==> config.mk <==
export PLATFORM = ihp-sg13g2
export DESIGN_NAME = div_ctrl
export DESIGN_NICKNAME = d
export VERILOG_FILES = /design/src/rtl/div_ctrl.sv
export SDC_FILE = /design/constraint.sdc
export NUM_CORES = 1
export LEC_CHECK = 0
export ABC_CLOCK_PERIOD_IN_PS = 2600
export BUFFER_PORTS_ARGS = -buffer_cell sg13g2_buf_4
export CAP_MARGIN = 20
export CORE_MARGIN = 20
export CORE_UTILIZATION = 58
export CTS_CLUSTER_DIAMETER = 200
export DETAILED_ROUTE_END_ITERATION = 10
export PLACE_DENSITY = 0.95
export SLEW_MARGIN = 0
export SYNTH_ARGS = -nofsm -noshare
export SYNTH_HDL_FRONTEND = slang
export SYNTH_SLANG_ARGS = --single-unit
export TNS_END_PERCENT = 1
==> constraint.sdc <==
create_clock -name CLK -period 2.6 [get_ports CLK]
set_clock_uncertainty 0.1 [all_clocks]
set_input_delay 0.52 -clock CLK [delete_from_list [all_inputs] [get_ports CLK]]
set_output_delay 0.52 -clock CLK [all_outputs]
set_load 0.005 [all_outputs]
==> src/rtl/div_ctrl.sv <==
// div_ctrl: button-driven sequencer for the 16-by-8 unsigned divider.
// Loads dividend high byte, dividend low byte, then divisor from the slide
// switches on rising edges of BTN[0]. It then starts the divider and waits
// for the result. The quotient or remainder is shown on the display.
// BTN[1] clears the sequence back to the high-byte step.
// Optional feature: define DIV_TIMEOUT_EN to abort S_WAIT after TIMEOUT cycles.
module div_ctrl #(
   parameter int unsigned TIMEOUT = 32
) (
   input  logic        CLK,
   input  logic        RST_N,
   input  logic [1:0]  BTN,
   input  logic [7:0]  SW,
   input  logic        DIV_DONE,
   input  logic [15:0] QUO,
   input  logic [7:0]  REM,
   output logic        DIV_START,
   output logic [15:0] DIVIDEND,
   output logic [7:0]  DIVISOR,
   output logic [15:0] DISP,
   output logic [2:0]  STATE,
   output logic        ERR
);

   typedef enum logic [2:0] {
      StHi    = 3'd0,
      StLo    = 3'd1,
      StDvs   = 3'd2,
      StStart = 3'd3,
      StWait  = 3'd4,
      StShow  = 3'd5,
      StErr   = 3'd6
   } state_e;

   state_e      state_q, state_d;
   logic [1:0]  btn_q;
   logic [1:0]  rise;
   logic [15:0] dividend_q, dividend_d;
   logic [7:0]  divisor_q, divisor_d;
   logic        err_q, err_d;
   logic        show_rem_q, show_rem_d;
   logic [15:0] quo_q, quo_d;
   logic [7:0]  rem_q, rem_d;
   logic        clear;

`ifdef DIV_TIMEOUT_EN
   localparam logic [7:0] TimeoutCnt = 8'(TIMEOUT);
   logic [7:0] cnt_q, cnt_d;
`else
   // TIMEOUT has no effect without the wait timer.
   logic unused_timeout;
   assign unused_timeout = ^TIMEOUT;
`endif

   assign rise = BTN & ~btn_q;

   // State and datapath registers; reset samples BTN so a held button gives no edge.
   always_ff @(posedge CLK) begin
      if (!RST_N) begin
         state_q    <= StHi;
         btn_q      <= BTN;
         dividend_q <= 16'h0000;
         divisor_q  <= 8'h00;
         err_q      <= 1'b0;
         show_rem_q <= 1'b0;
         quo_q      <= 16'h0000;
         rem_q      <= 8'h00;
`ifdef DIV_TIMEOUT_EN
         cnt_q      <= 8'h00;
`endif
      end else begin
         state_q    <= state_d;
         btn_q      <= BTN;
         dividend_q <= dividend_d;
         divisor_q  <= divisor_d;
         err_q      <= err_d;
         show_rem_q <= show_rem_d;
         quo_q      <= quo_d;
         rem_q      <= rem_d;
`ifdef DIV_TIMEOUT_EN
         cnt_q      <= cnt_d;
`endif
      end
   end

   // Next-state and operand/result update logic; clear overrides the per-state action.
   always_comb begin
      state_d    = state_q;
      dividend_d = dividend_q;
      divisor_d  = divisor_q;
      err_d      = err_q;
      show_rem_d = show_rem_q;
      quo_d      = quo_q;
      rem_d      = rem_q;
      clear      = 1'b0;
`ifdef DIV_TIMEOUT_EN
      cnt_d      = cnt_q;
`endif

      case (state_q)
         StHi: begin
            clear = rise[1];
            if (rise[0]) begin
               dividend_d[15:8] = SW;
               state_d          = StLo;
            end
         end
         StLo: begin
            clear = rise[1];
            if (rise[0]) begin
               dividend_d[7:0] = SW;
               state_d         = StDvs;
            end
         end
         StDvs: begin
            clear = rise[1];
            if (rise[0]) begin
               divisor_d = SW;
               if (SW == 8'h00) begin
                  err_d   = 1'b1;
                  state_d = StErr;
               end else begin
                  state_d = StStart;
               end
            end
         end
         StStart: begin
            // The start pulse is already committed here, so buttons are not honoured.
            state_d = StWait;
`ifdef DIV_TIMEOUT_EN
            cnt_d   = 8'h00;
`endif
         end
         StWait: begin
            // Buttons are ignored; their edges are consumed by btn_q regardless.
            if (DIV_DONE) begin
               quo_d      = QUO;
               rem_d      = REM;
               show_rem_d = 1'b0;
               state_d    = StShow;
            end
`ifdef DIV_TIMEOUT_EN
            else if (cnt_q + 8'd1 == TimeoutCnt) begin
               err_d   = 1'b1;
               state_d = StErr;
            end else begin
               cnt_d = cnt_q + 8'd1;
            end
`endif
         end
         StShow: begin
            clear = rise[1];
            if (rise[0]) begin
               show_rem_d = ~show_rem_q;
            end
         end
         StErr: begin
            clear = rise[1];
         end
         default: begin
            clear = 1'b1;
         end
      endcase

      if (clear) begin
         state_d    = StHi;
         dividend_d = 16'h0000;
         divisor_d  = 8'h00;
         err_d      = 1'b0;
         show_rem_d = 1'b0;
         quo_d      = 16'h0000;
         rem_d      = 8'h00;
      end
   end

   // Output decode from registered state.
   always_comb begin
      DIV_START = (state_q == StStart);
      DIVIDEND  = dividend_q;
      DIVISOR   = divisor_q;
      STATE     = state_q;
      ERR       = err_q;
      case (state_q)
         StShow:  DISP = show_rem_q ? {8'h00, rem_q} : quo_q;
         StErr:   DISP = 16'hEEEE;
         default: DISP = dividend_q;
      endcase
   end

endmodule
==> results.sh, run 1 <==
export IMPL_outcome="complete, no violations"
export IMPL_startpoint_type="register"
export IMPL_final_util_pct=78.89
export IMPL_cts_resized=0
export IMPL_worst_pin_slew_ns=0.3690
export IMPL_dieHeight_um=134.8
export IMPL_dp_hpwl_um=9663
export IMPL_first_global_vias=2606
export IMPL_final_common_cell="nand2_1"
export IMPL_ant_nets=0
export IMPL_antenna_cells=0
export IMPL_drc_errors=0
export IMPL_drv_fanout=0
export IMPL_slowest_delay_ns=0.24
export IMPL_cp_arrival_ns=1.36
export IMPL_crit_buf_inv=4
export IMPL_syn_inst=323
export IMPL_grtUsagemetal4_pct=0
export IMPL_cts_buffers=9
export IMPL_crit_slowest_cell="dfrbpq_1"
export IMPL_path_clk_slew_ns=0.05
export IMPL_synth_seq_cells=55
export IMPL_drt_iter0_markers=203
export IMPL_grt_max_degree=9
export IMPL_synth_seq_area_share_pct=51.67
export IMPL_cap_violations=0
export IMPL_gp_congestion=0.5509
export IMPL_place_area_um2=6632
export IMPL_vias=2534
export IMPL_cts_hold_fix_buffers=0
export IMPL_cp_cell_sequence="buf_1, nand3b_1, buf_1, buf_1, nand2_1, nand3_1, buf_4"
export IMPL_yosys_warnings=1
export IMPL_worstPathRequired_ns=1.98
export IMPL_relSlewSlack_pct=85.28
export IMPL_start_util_pct=60.79
export IMPL_finalSetupTns_ns=0
export IMPL_postRouteWirelength_um=11290
export IMPL_power_per_cell_area_nw_per_um2=232.2
export IMPL_synth_area_per_cell_um2=16.14
export IMPL_slew_viol_final=0
export IMPL_whs_ns=0.1977
export IMPL_cp_max_fo=8
export IMPL_ir_drop_mv=2.250
export IMPL_fin_crit_sh_pct=76.00
export IMPL_top_usage_layer="Metal2"
export IMPL_overflow=0
export IMPL_cts_buffer_depth=2
export IMPL_cts_max_level=3
export IMPL_hold_violations=0
export IMPL_critPathKind="reg -> out"
export IMPL_die_area_um2=18180
export IMPL_cts_tree="done"
export IMPL_fin_crit_ns=1.976
export IMPL_io_buffers=81
export IMPL_grt_metal2_usage_pct=24.51
export IMPL_drive_gt1_share_pct=20.00
export IMPL_finish_net_count=513
export IMPL_rows=24
export IMPL_wire_per_inst_um=23.76
export IMPL_hold_path_class="reg -> reg"
export IMPL_viasPerCell=5.335
export IMPL_grt_first_pass_wirelength_um=17480
export IMPL_fmax_ghz=0.5061
export IMPL_cts_root_buf="buf_4"
export IMPL_clock_sinks=55
export IMPL_crit_cells=7
export IMPL_syn_area_um2=5215
export IMPL_die_w_um=134.8
export IMPL_tap_cells=0
export IMPL_final_cell_area_um2=6768
export IMPL_cts_setup_buffers=0
export IMPL_first_pass_iters=4
export IMPL_mostFrequentLayoutCells="nand2_1 (99), buf_4 (90), dfrbpq_1 (55), tiehi (55), a21oi_1 (55)"
export IMPL_syn_to_final_growth_pct=29.78
export IMPL_cpMostUsedCell="buf_1"
export IMPL_reg2reg_depth=8
export IMPL_rsz0062_at_grt="false"
export IMPL_grt_usage_pct=8.764
export IMPL_gr_usage_metal3_pct=12.14
export IMPL_holdPathStages=2
export IMPL_synth_cell_types=27
export IMPL_path_delay_family="buffers and inverters"
export IMPL_antenna_found_initial=0
export IMPL_insertion_delay_ns=0.23
export IMPL_finalSetupViolCount=0
export IMPL_io_pins=82
export IMPL_cp_end_kind="primary output"
export IMPL_core_um2=8578
export IMPL_p_leak_nw=156.6
registers in the layout, indices dropped and copies added, names as in the netlist:
register    count
DIVISOR         8
show_rem_q      1
ERR             1
quo_q          16
rem_q           8
DIVIDEND       16
STATE           3
btn_q           2
synthesized netlist by cell type:
master | n | area, um2
nand2_1 | 99 | 718.5
a21oi_1 | 55 | 499.0
dfrbpq_1 | 55 | 2694
nand2b_1 | 23 | 208.7
nand3_1 | 12 | 108.9
buf_8 | 10 | 235.9
nand3b_1 | 10 | 127.0
o21ai_1 | 9 | 81.65
buf_1 | 6 | 43.55
nor2b_1 | 6 | 54.43
buf_2 | 5 | 45.36
buf_4 | 4 | 58.06
inv_1 | 4 | 21.77
mux2_1 | 4 | 72.58
and2_1 | 3 | 27.22
a22oi_1 | 2 | 21.70
and3_1 | 2 | 25.40
nor3_1 | 2 | 18.14
nor4_1 | 2 | 21.77
nor4_2 | 2 | 43.55
or2_1 | 2 | 18.14
a21oi_2 | 1 | 14.52
a221oi_1 | 1 | 14.52
nand2b_2 | 1 | 14.52
nor2_1 | 1 | 7.258
nor2_2 | 1 | 10.89
tiehi | 1 | 7.258
routing by layer:
metal,wire length (um),up-vias,share of wire (%)
Metal2,6266,1099,56
Metal1,-,1359,-
Metal3,4602,76,41
Metal5,0,-,0
Metal4,420,0,3.7
path summary, 6_finish.rpt:
kind,from,end,slack [ns]
hold / removal,ERR$_SDFFE_PP0P_,ERR$_SDFFE_PP0P_,0.20
hold reg to reg,ERR$_SDFFE_PP0P_,ERR$_SDFFE_PP0P_,0.20
setup reg to reg,STATE[0]$_SDFFE_PP0P_,quo_q[13]$_SDFFE_PP0P_,0.98
setup / recovery,STATE[2]$_SDFFE_PP0P_,DISP[10],0.62
cells by family (layout without fill, tap and decap cells):
group,after synthesis,count (layout),share of synthesized area [%]
muxes,4,4,1.392
and+or+nand+nor,166,166,26.93
other,1,55,0.1392
buffers and inverters,29,127,7.759
DFF,55,55,51.67
AOI/OAI and AO/OA,68,68,12.11
power breakdown:
| part | switching, W | internal [W] |
|---|---|---|
| combinational | 0.0000549 | 0.0000593 |
| clock | 0.000169 | 0.000129 |
| sequential | 0.00000635 | 0.00115 |
| total | 0.000230 | 0.00134 |
stage by stage:
| step | power, W | std cells | setup slack [ns] |
|---|---|---|---|
| 2_1_floorplan | 0.001233 | 377 | 1.199 |
| 3_3_place_gp | 0.001284 | 465 | 0.9104 |
| 3_5_place_dp | 0.001288 | 465 | 0.8689 |
| 4_1_cts | 0.001579 | 475 | 0.6320 |
| 5_1_grt | 0.001616 | 475 | 0.4894 |
| 6_report | 0.001572 | 475 | 0.6241 |
area by class of cell:
class	count	area [um2]
Timing Repair Buffer	113	1408
Tie cell	55	399.2
Clock inverter	1	5.443
Multi-Input combinational cell	238	2108
Fill cell	380	1811
Inverter	4	21.77
Sequential cell	55	2694
Clock buffer	9	130.6
worst register-to-register path: stages (launching register included):
cell,delay [ns]
dfrbpq_1,0.21
buf_1,0.19
nand2b_1,0.14
or2_1,0.16
buf_1,0.15
buf_1,0.17
buf_1,0.19
nand2_1,0.10
a21oi_1,0.08
(Power assumes the default switching activity.)
==> inputs of run 2 (changes only) <==
ABC_CLOCK_PERIOD_IN_PS = 1900   (was 2600)
CORE_UTILIZATION = 54   (was 58)
PLACE_DENSITY = 0.91   (was 0.95)
clock period = 1.9 ns   (was 2.6 ns; I/O delays follow)
==> run 2 against run 1 <==
  * Sequential power grew 37%
  * Count of clock-buffer cells in the layout is the same
  * Global-route usage shrank 0.54 points
  * Critical path depth shrank 1
  * Combinational power grew 38%
  * Largest power group unchanged
  * Highest routed layer unchanged
==> results.sh, run 2 (synthesis gave the netlist of run 1 again) <==
export IMPL_outcome="complete, no violations"
export IMPL_io_pins=82
export IMPL_hold_path_class="in -> reg"
export IMPL_mostFrequentLayoutCells="nand2_1 (99), buf_4 (91), dfrbpq_1 (55), tiehi (55), a21oi_1 (55)"
export IMPL_whs_ns=0.1318
export IMPL_fin_crit_sh_pct=91.58
export IMPL_rsz0062_at_grt="false"
export IMPL_insertion_delay_ns=0.23
export IMPL_cp_end_kind="primary output"
export IMPL_critPathKind="reg -> out"
export IMPL_r2r_end="DIVISOR[1]$_SDFFE_PP0P_"
export IMPL_r2r_start="STATE[0]$_SDFFE_PP0P_"
export IMPL_cts_tree="done"
export IMPL_drt_iter0_markers=218
export IMPL_dieHeight_um=138.3
export IMPL_antenna_found_initial=0
export IMPL_cts_buffers=9
export IMPL_r2r_slack_ns=0.42
export IMPL_start_util_pct=56.35
export IMPL_first_pass_iters=4
export IMPL_grt_first_pass_wirelength_um=17610
export IMPL_overflow=0
export IMPL_worstPathRequired_ns=1.42
export IMPL_first_global_vias=2631
export IMPL_drc_errors=0
export IMPL_finalSetupViolCount=0
export IMPL_clock_sinks=55
export IMPL_startpoint_type="register"
export IMPL_drive_gt1_share_pct=20.71
export IMPL_fin_crit_ns=1.740
export IMPL_fmax_ghz=0.5747
export IMPL_cp_arrival_ns=1.26
export IMPL_cap_violations=0
export IMPL_cts_buffer_depth=2
export IMPL_tap_cells=0
export IMPL_critPathCapture="DISP[14]"
export IMPL_core_um2=9253
export IMPL_vias=2605
export IMPL_finish_net_count=516
export IMPL_viasPerCell=5.450
export IMPL_power_per_cell_area_nw_per_um2=317.0
export IMPL_final_common_cell="nand2_1"
export IMPL_relSlewSlack_pct=85.80
export IMPL_p_leak_nw=194.2
export IMPL_grt_usage_pct=8.227
export IMPL_postRouteWirelength_um=11430
export IMPL_io_buffers=81
export IMPL_syn_to_final_growth_pct=30.45
export IMPL_dp_hpwl_um=9509
export IMPL_ir_drop_mv=3.392
export IMPL_ant_nets=0
export IMPL_cp_max_fo=8
export IMPL_antenna_cells=0
export IMPL_worst_pin_slew_ns=0.3560
export IMPL_die_area_um2=19120
export IMPL_rows=25
export IMPL_place_ws_ns=0.3715
export IMPL_fill_cells=432
export IMPL_grt_max_degree=9
export IMPL_slew_viol_final=0
export IMPL_final_util_pct=73.51
export IMPL_hold_violations=0
export IMPL_cts_root_buf="buf_4"
export IMPL_path_clk_slew_ns=0.05
export IMPL_finalSetupTns_ns=0
export IMPL_cts_max_level=3
export IMPL_drv_fanout=0
export IMPL_worst_slack_ns=0.1600
export IMPL_die_w_um=138.3
export IMPL_gp_congestion=0.5554
export IMPL_cts_hold_fix_buffers=0
export IMPL_critPathLaunch="STATE[1]$_SDFFE_PP0P_"
export IMPL_wire_per_inst_um=23.92
export IMPL_reg2reg_depth=7
run 2: changes by cell type in the layout (fill, tap and decap cells not counted), sizes merged:
| cell | before | now |
|---|---|---|
| buf | 122 | 125 |
run 2: power by group:
part | switching, W | total [W] | internal (W)
Clock | 0.000236 | 0.000412 | 0.000176
Combinational | 0.0000754 | 0.000157 | 0.0000819
Sequential | 0.00000868 | 0.00159 | 0.00158
Total | 0.000320 | 0.00216 | 0.00184
run 2: worst max-delay path: stages (launching register included):
cell and delay, ns:
dfrbpq_1 0.26, nor2b_1 0.14, and2_1 0.18, buf_2 0.16, nand3b_1 0.11, nand3_1 0.08, buf_4 0.10
run 2: final cells by class:
type | instances | area (um2) | area share [%]
Timing Repair Buffer | 116 | 1442 | 21.21
Clock inverter | 1 | 5.443 | 0.08002
Tie cell | 55 | 399.2 | 5.868
Multi-Input combinational cell | 238 | 2108 | 30.99
Inverter | 4 | 21.77 | 0.3201
Sequential cell | 55 | 2694 | 39.61
Clock buffer | 9 | 130.6 | 1.921
run 2: repair_timing:
action | in CTS | in global routing
setup endpoints to repair | 0 | 3
resized for setup | 0 | 1
setup buffers | 0 | 3
run 2: worst min-delay path by stage:
| stage | startpoint | endpoint | slack, ns | depth (start not counted) |
|---|---|---|---|---|
| floorplan | ERR$_SDFFE_PP0P_ | ERR$_SDFFE_PP0P_ | 0.17 | 2 |
| global placement | quo_q[4]$_SDFFE_PP0P_ | quo_q[4]$_SDFFE_PP0P_ | 0.19 | 2 |
| detailed placement | quo_q[4]$_SDFFE_PP0P_ | quo_q[4]$_SDFFE_PP0P_ | 0.19 | 2 |
| CTS | BTN[1] | btn_q[1]$_DFF_P_ | 0.12 | 1 |
| global route | BTN[1] | btn_q[1]$_DFF_P_ | 0.10 | 1 |
| finish | BTN[1] | btn_q[1]$_DFF_P_ | 0.13 | 1 |
run 2: layer usage:
metal	wire length (um)	track usage (%)	share of wire, %
Metal3	4778	11.80	42
Metal4	309	0	2.7
Metal5	0	0	0
Metal2	6345	22.49	55
run 2: per-stage QoR:
step / total power, W / cells / cell area (um2)
global route: 0.002217 / 478 / 6802
floorplan: 0.001688 / 377 / 5607
detailed placement: 0.001764 / 465 / 6635
finish: 0.002157 / 478 / 6802
global placement: 0.001759 / 465 / 6635
CTS: 0.002168 / 475 / 6771
==> inputs of run 3 (changes only) <==
CORE_UTILIZATION = 53   (was 54)
PLACE_DENSITY = 0.9   (was 0.91)
==> run 3 against run 2 <==
  * Core utilization shrank 0.93 points
  * Final cell count shrank 0.21%
  * Final area shrank 0.29%
  * Combinational power is essentially flat
  * Power shrank 0.12%
  * Global-route usage shrank 0.20 points
  * Register-to-register slack lost 0.05 ns
  * Clock power is essentially flat
  * Critical endpoint is now DISP[9]
  * Largest power group unchanged
==> results.sh, run 3 (synthesis gave the netlist of run 1 again) <==
export IMPL_outcome="complete, no violations"
export IMPL_cts_tree="done"
export IMPL_drive_gt1_share_pct=19.92
export IMPL_drv_fanout=0
export IMPL_io_buffers=81
export IMPL_tap_cells=0
export IMPL_cts_buffers=9
export IMPL_critPathKind="reg -> out"
export IMPL_grt_first_pass_wirelength_um=17400
export IMPL_viasPerCell=5.520
export IMPL_fmax_ghz=0.5691
export IMPL_wl_metal4_um=532
export IMPL_crit_buf_inv=2
export IMPL_insertion_delay_ns=0.23
export IMPL_finish_net_count=515
export IMPL_regArea_um2=2694
export IMPL_path_delay_family="simple AND/OR/NAND/NOR gates"
export IMPL_startpoint_type="register"
export IMPL_cp_max_fo=8
export IMPL_antenna_found_initial=0
export IMPL_gp_congestion=0.5463
export IMPL_hold_path_class="in -> reg"
export IMPL_antenna_cells=0
export IMPL_min_to="btn_q[1]$_DFF_P_"
export IMPL_p_int_w=0.001836
export IMPL_postRouteWirelength_um=11300
export IMPL_cts_buffer_depth=2
export IMPL_r2r_end="DIVIDEND[9]$_SDFFE_PP0P_"
export IMPL_cts_hold_fix_buffers=0
export IMPL_rows=25
export IMPL_drc_errors=0
export IMPL_die_area_um2=19370
export IMPL_slew_viol_final=0
export IMPL_worstPathRequired_ns=1.42
export IMPL_fill_cells=449
export IMPL_cts_max_level=3
export IMPL_drt_iter0_markers=137
export IMPL_final_cell_area_um2=6782
export IMPL_overflow=0
export IMPL_clock_sinks=55
export IMPL_vias=2633
export IMPL_crit_slowest_cell="dfrbpq_1"
export IMPL_hold_violations=0
export IMPL_first_pass_iters=4
export IMPL_cts_resized=0
export IMPL_ir_drop_mv=3.925
export IMPL_first_global_vias=2618
export IMPL_cp_arrival_ns=1.28
export IMPL_holdPathStages=1
export IMPL_slowest_delay_ns=0.21
export IMPL_final_common_cell="nand2_1"
export IMPL_fin_crit_ns=1.757
export IMPL_cts_setup_buffers=0
export IMPL_grt_max_degree=9
export IMPL_switching_share_pct=14.76
export IMPL_worst_pin_slew_ns=0.3588
export IMPL_relSlewSlack_pct=85.69
export IMPL_syn_to_final_growth_pct=30.06
export IMPL_p_leak_nw=199.2
export IMPL_finalSetupViolCount=0
export IMPL_worstHoldStart="BTN[1]"
export IMPL_place_area_um2=6646
export IMPL_rsz0062_at_grt="false"
export IMPL_dieHeight_um=139.2
export IMPL_grt_usage_pct=8.031
export IMPL_mostFrequentLayoutCells="nand2_1 (99), buf_4 (90), dfrbpq_1 (55), tiehi (55), a21oi_1 (55)"
export IMPL_cp_cell_sequence="nor2b_1, and2_1, buf_1, nand3b_1, nand3_1, buf_4"
export IMPL_r2r_slack_ns=0.37
export IMPL_r2r_start="STATE[1]$_SDFFE_PP0P_"
export IMPL_die_w_um=139.2
export IMPL_finalSetupTns_ns=0
export IMPL_p_clk_share_pct=19.1
export IMPL_cap_violations=0
export IMPL_pwr_share_seq_pct=73.6
export IMPL_multi_input_area_um2=2108
export IMPL_io_pins=82
export IMPL_wl_metal3_um=4724
export IMPL_fin_crit_sh_pct=92.48
export IMPL_switchingPower_w=0.0003179
export IMPL_ant_nets=0
export IMPL_reg2reg_depth=8
export IMPL_core_um2=9344
export IMPL_start_util_pct=55.81
export IMPL_wire_per_inst_um=23.68
export IMPL_cp_end_kind="primary output"
export IMPL_power_per_cell_area_nw_per_um2=317.6
export IMPL_dp_hpwl_um=9457
export IMPL_cts_root_buf="buf_4"
export IMPL_pwr_share_comb_pct=7.2
export IMPL_path_clk_slew_ns=0.05
export IMPL_wl_metal2_um=6038
[run 3: changes by cell type in the layout (fill, tap and decap cells not counted)]
| cell | before | now |
|---|---|---|
| buf_1 | 31 | 34 |
| buf_2 | 3 | 0 |
| buf_4 | 91 | 90 |
[run 3: worst max-delay path by stage]
stage                              endpoint  cells past startpoint             startpoint  slack [ns]
finish                              DISP[9]                      6  STATE[0]$_SDFFE_PP0P_        0.14
global route                       DISP[14]                      6  STATE[0]$_SDFFE_PP0P_        0.06
CTS                                 DISP[9]                      6  STATE[0]$_SDFFE_PP0P_        0.16
detailed placement  DIVISOR[1]$_SDFFE_PP0P_                      7                 BTN[1]        0.35
global placement    DIVISOR[2]$_SDFFE_PP0P_                      7                 BTN[1]        0.40
floorplan                          DISP[10]                      6  STATE[0]$_SDFFE_PP0P_        0.64
[run 3: final cells by class]
type | count | share of cell area, %
Timing Repair Buffer | 115 | 20.97
Sequential cell | 55 | 39.73
Clock inverter | 1 | 0.08026
Multi-Input combinational cell | 238 | 31.09
Clock buffer | 9 | 1.926
Tie cell | 55 | 5.885
Inverter | 4 | 0.3210
[run 3: per-stage QoR]
| step | worst slack (ns) | hold slack [ns] | total power, W | instances | util [%] |
|---|---|---|---|---|---|
| after floorplan | 0.6392 | 0.1693 | 0.001688 | 377 | - |
| after CTS | 0.1600 | 0.1236 | 0.002167 | 477 | 72.58 |
| after global placement | 0.4013 | 0.1759 | 0.001758 | 467 | 71.13 |
| after global routing | 0.05648 | 0.1087 | 0.002215 | 477 | 72.58 |
| after detailed placement | 0.3536 | 0.1847 | 0.001762 | 467 | 71.13 |
| final | 0.1428 | 0.1315 | 0.002154 | 477 | 72.58 |
[run 3: power groups by stage]
| stage | sequential, W | combinational [W] | clock (W) |
|---|---|---|---|
| 2_1_floorplan | 0.00161 | 0.0000812 | 0 |
| 3_3_place_gp | 0.00161 | 0.000149 | 0 |
| 3_5_place_dp | 0.00161 | 0.000153 | 0 |
| 4_1_cts | 0.00159 | 0.000154 | 0.000427 |
| 5_1_grt | 0.00158 | 0.000170 | 0.000460 |
| 6_report | 0.00159 | 0.000156 | 0.000412 |
[run 3: worst reg2reg max path: stages, from the launching register on]
cell,delay [ns]
dfrbpq_1,0.22
buf_1,0.16
buf_1,0.15
nand3b_1,0.12
o21ai_1,0.06
o21ai_1,0.14
buf_1,0.17
buf_1,0.17
a21oi_1,0.10
[run 3: per-layer routing]
layer / GRT usage [%] / vias to the layer above / part of all wire (%)
Metal1: - / 1372 / -
Metal2: 21.19 / 1188 / 53
Metal4: 0.6975 / 0 / 4.7
Metal5: 0 / - / 0
Metal3: 11.56 / 73 / 42
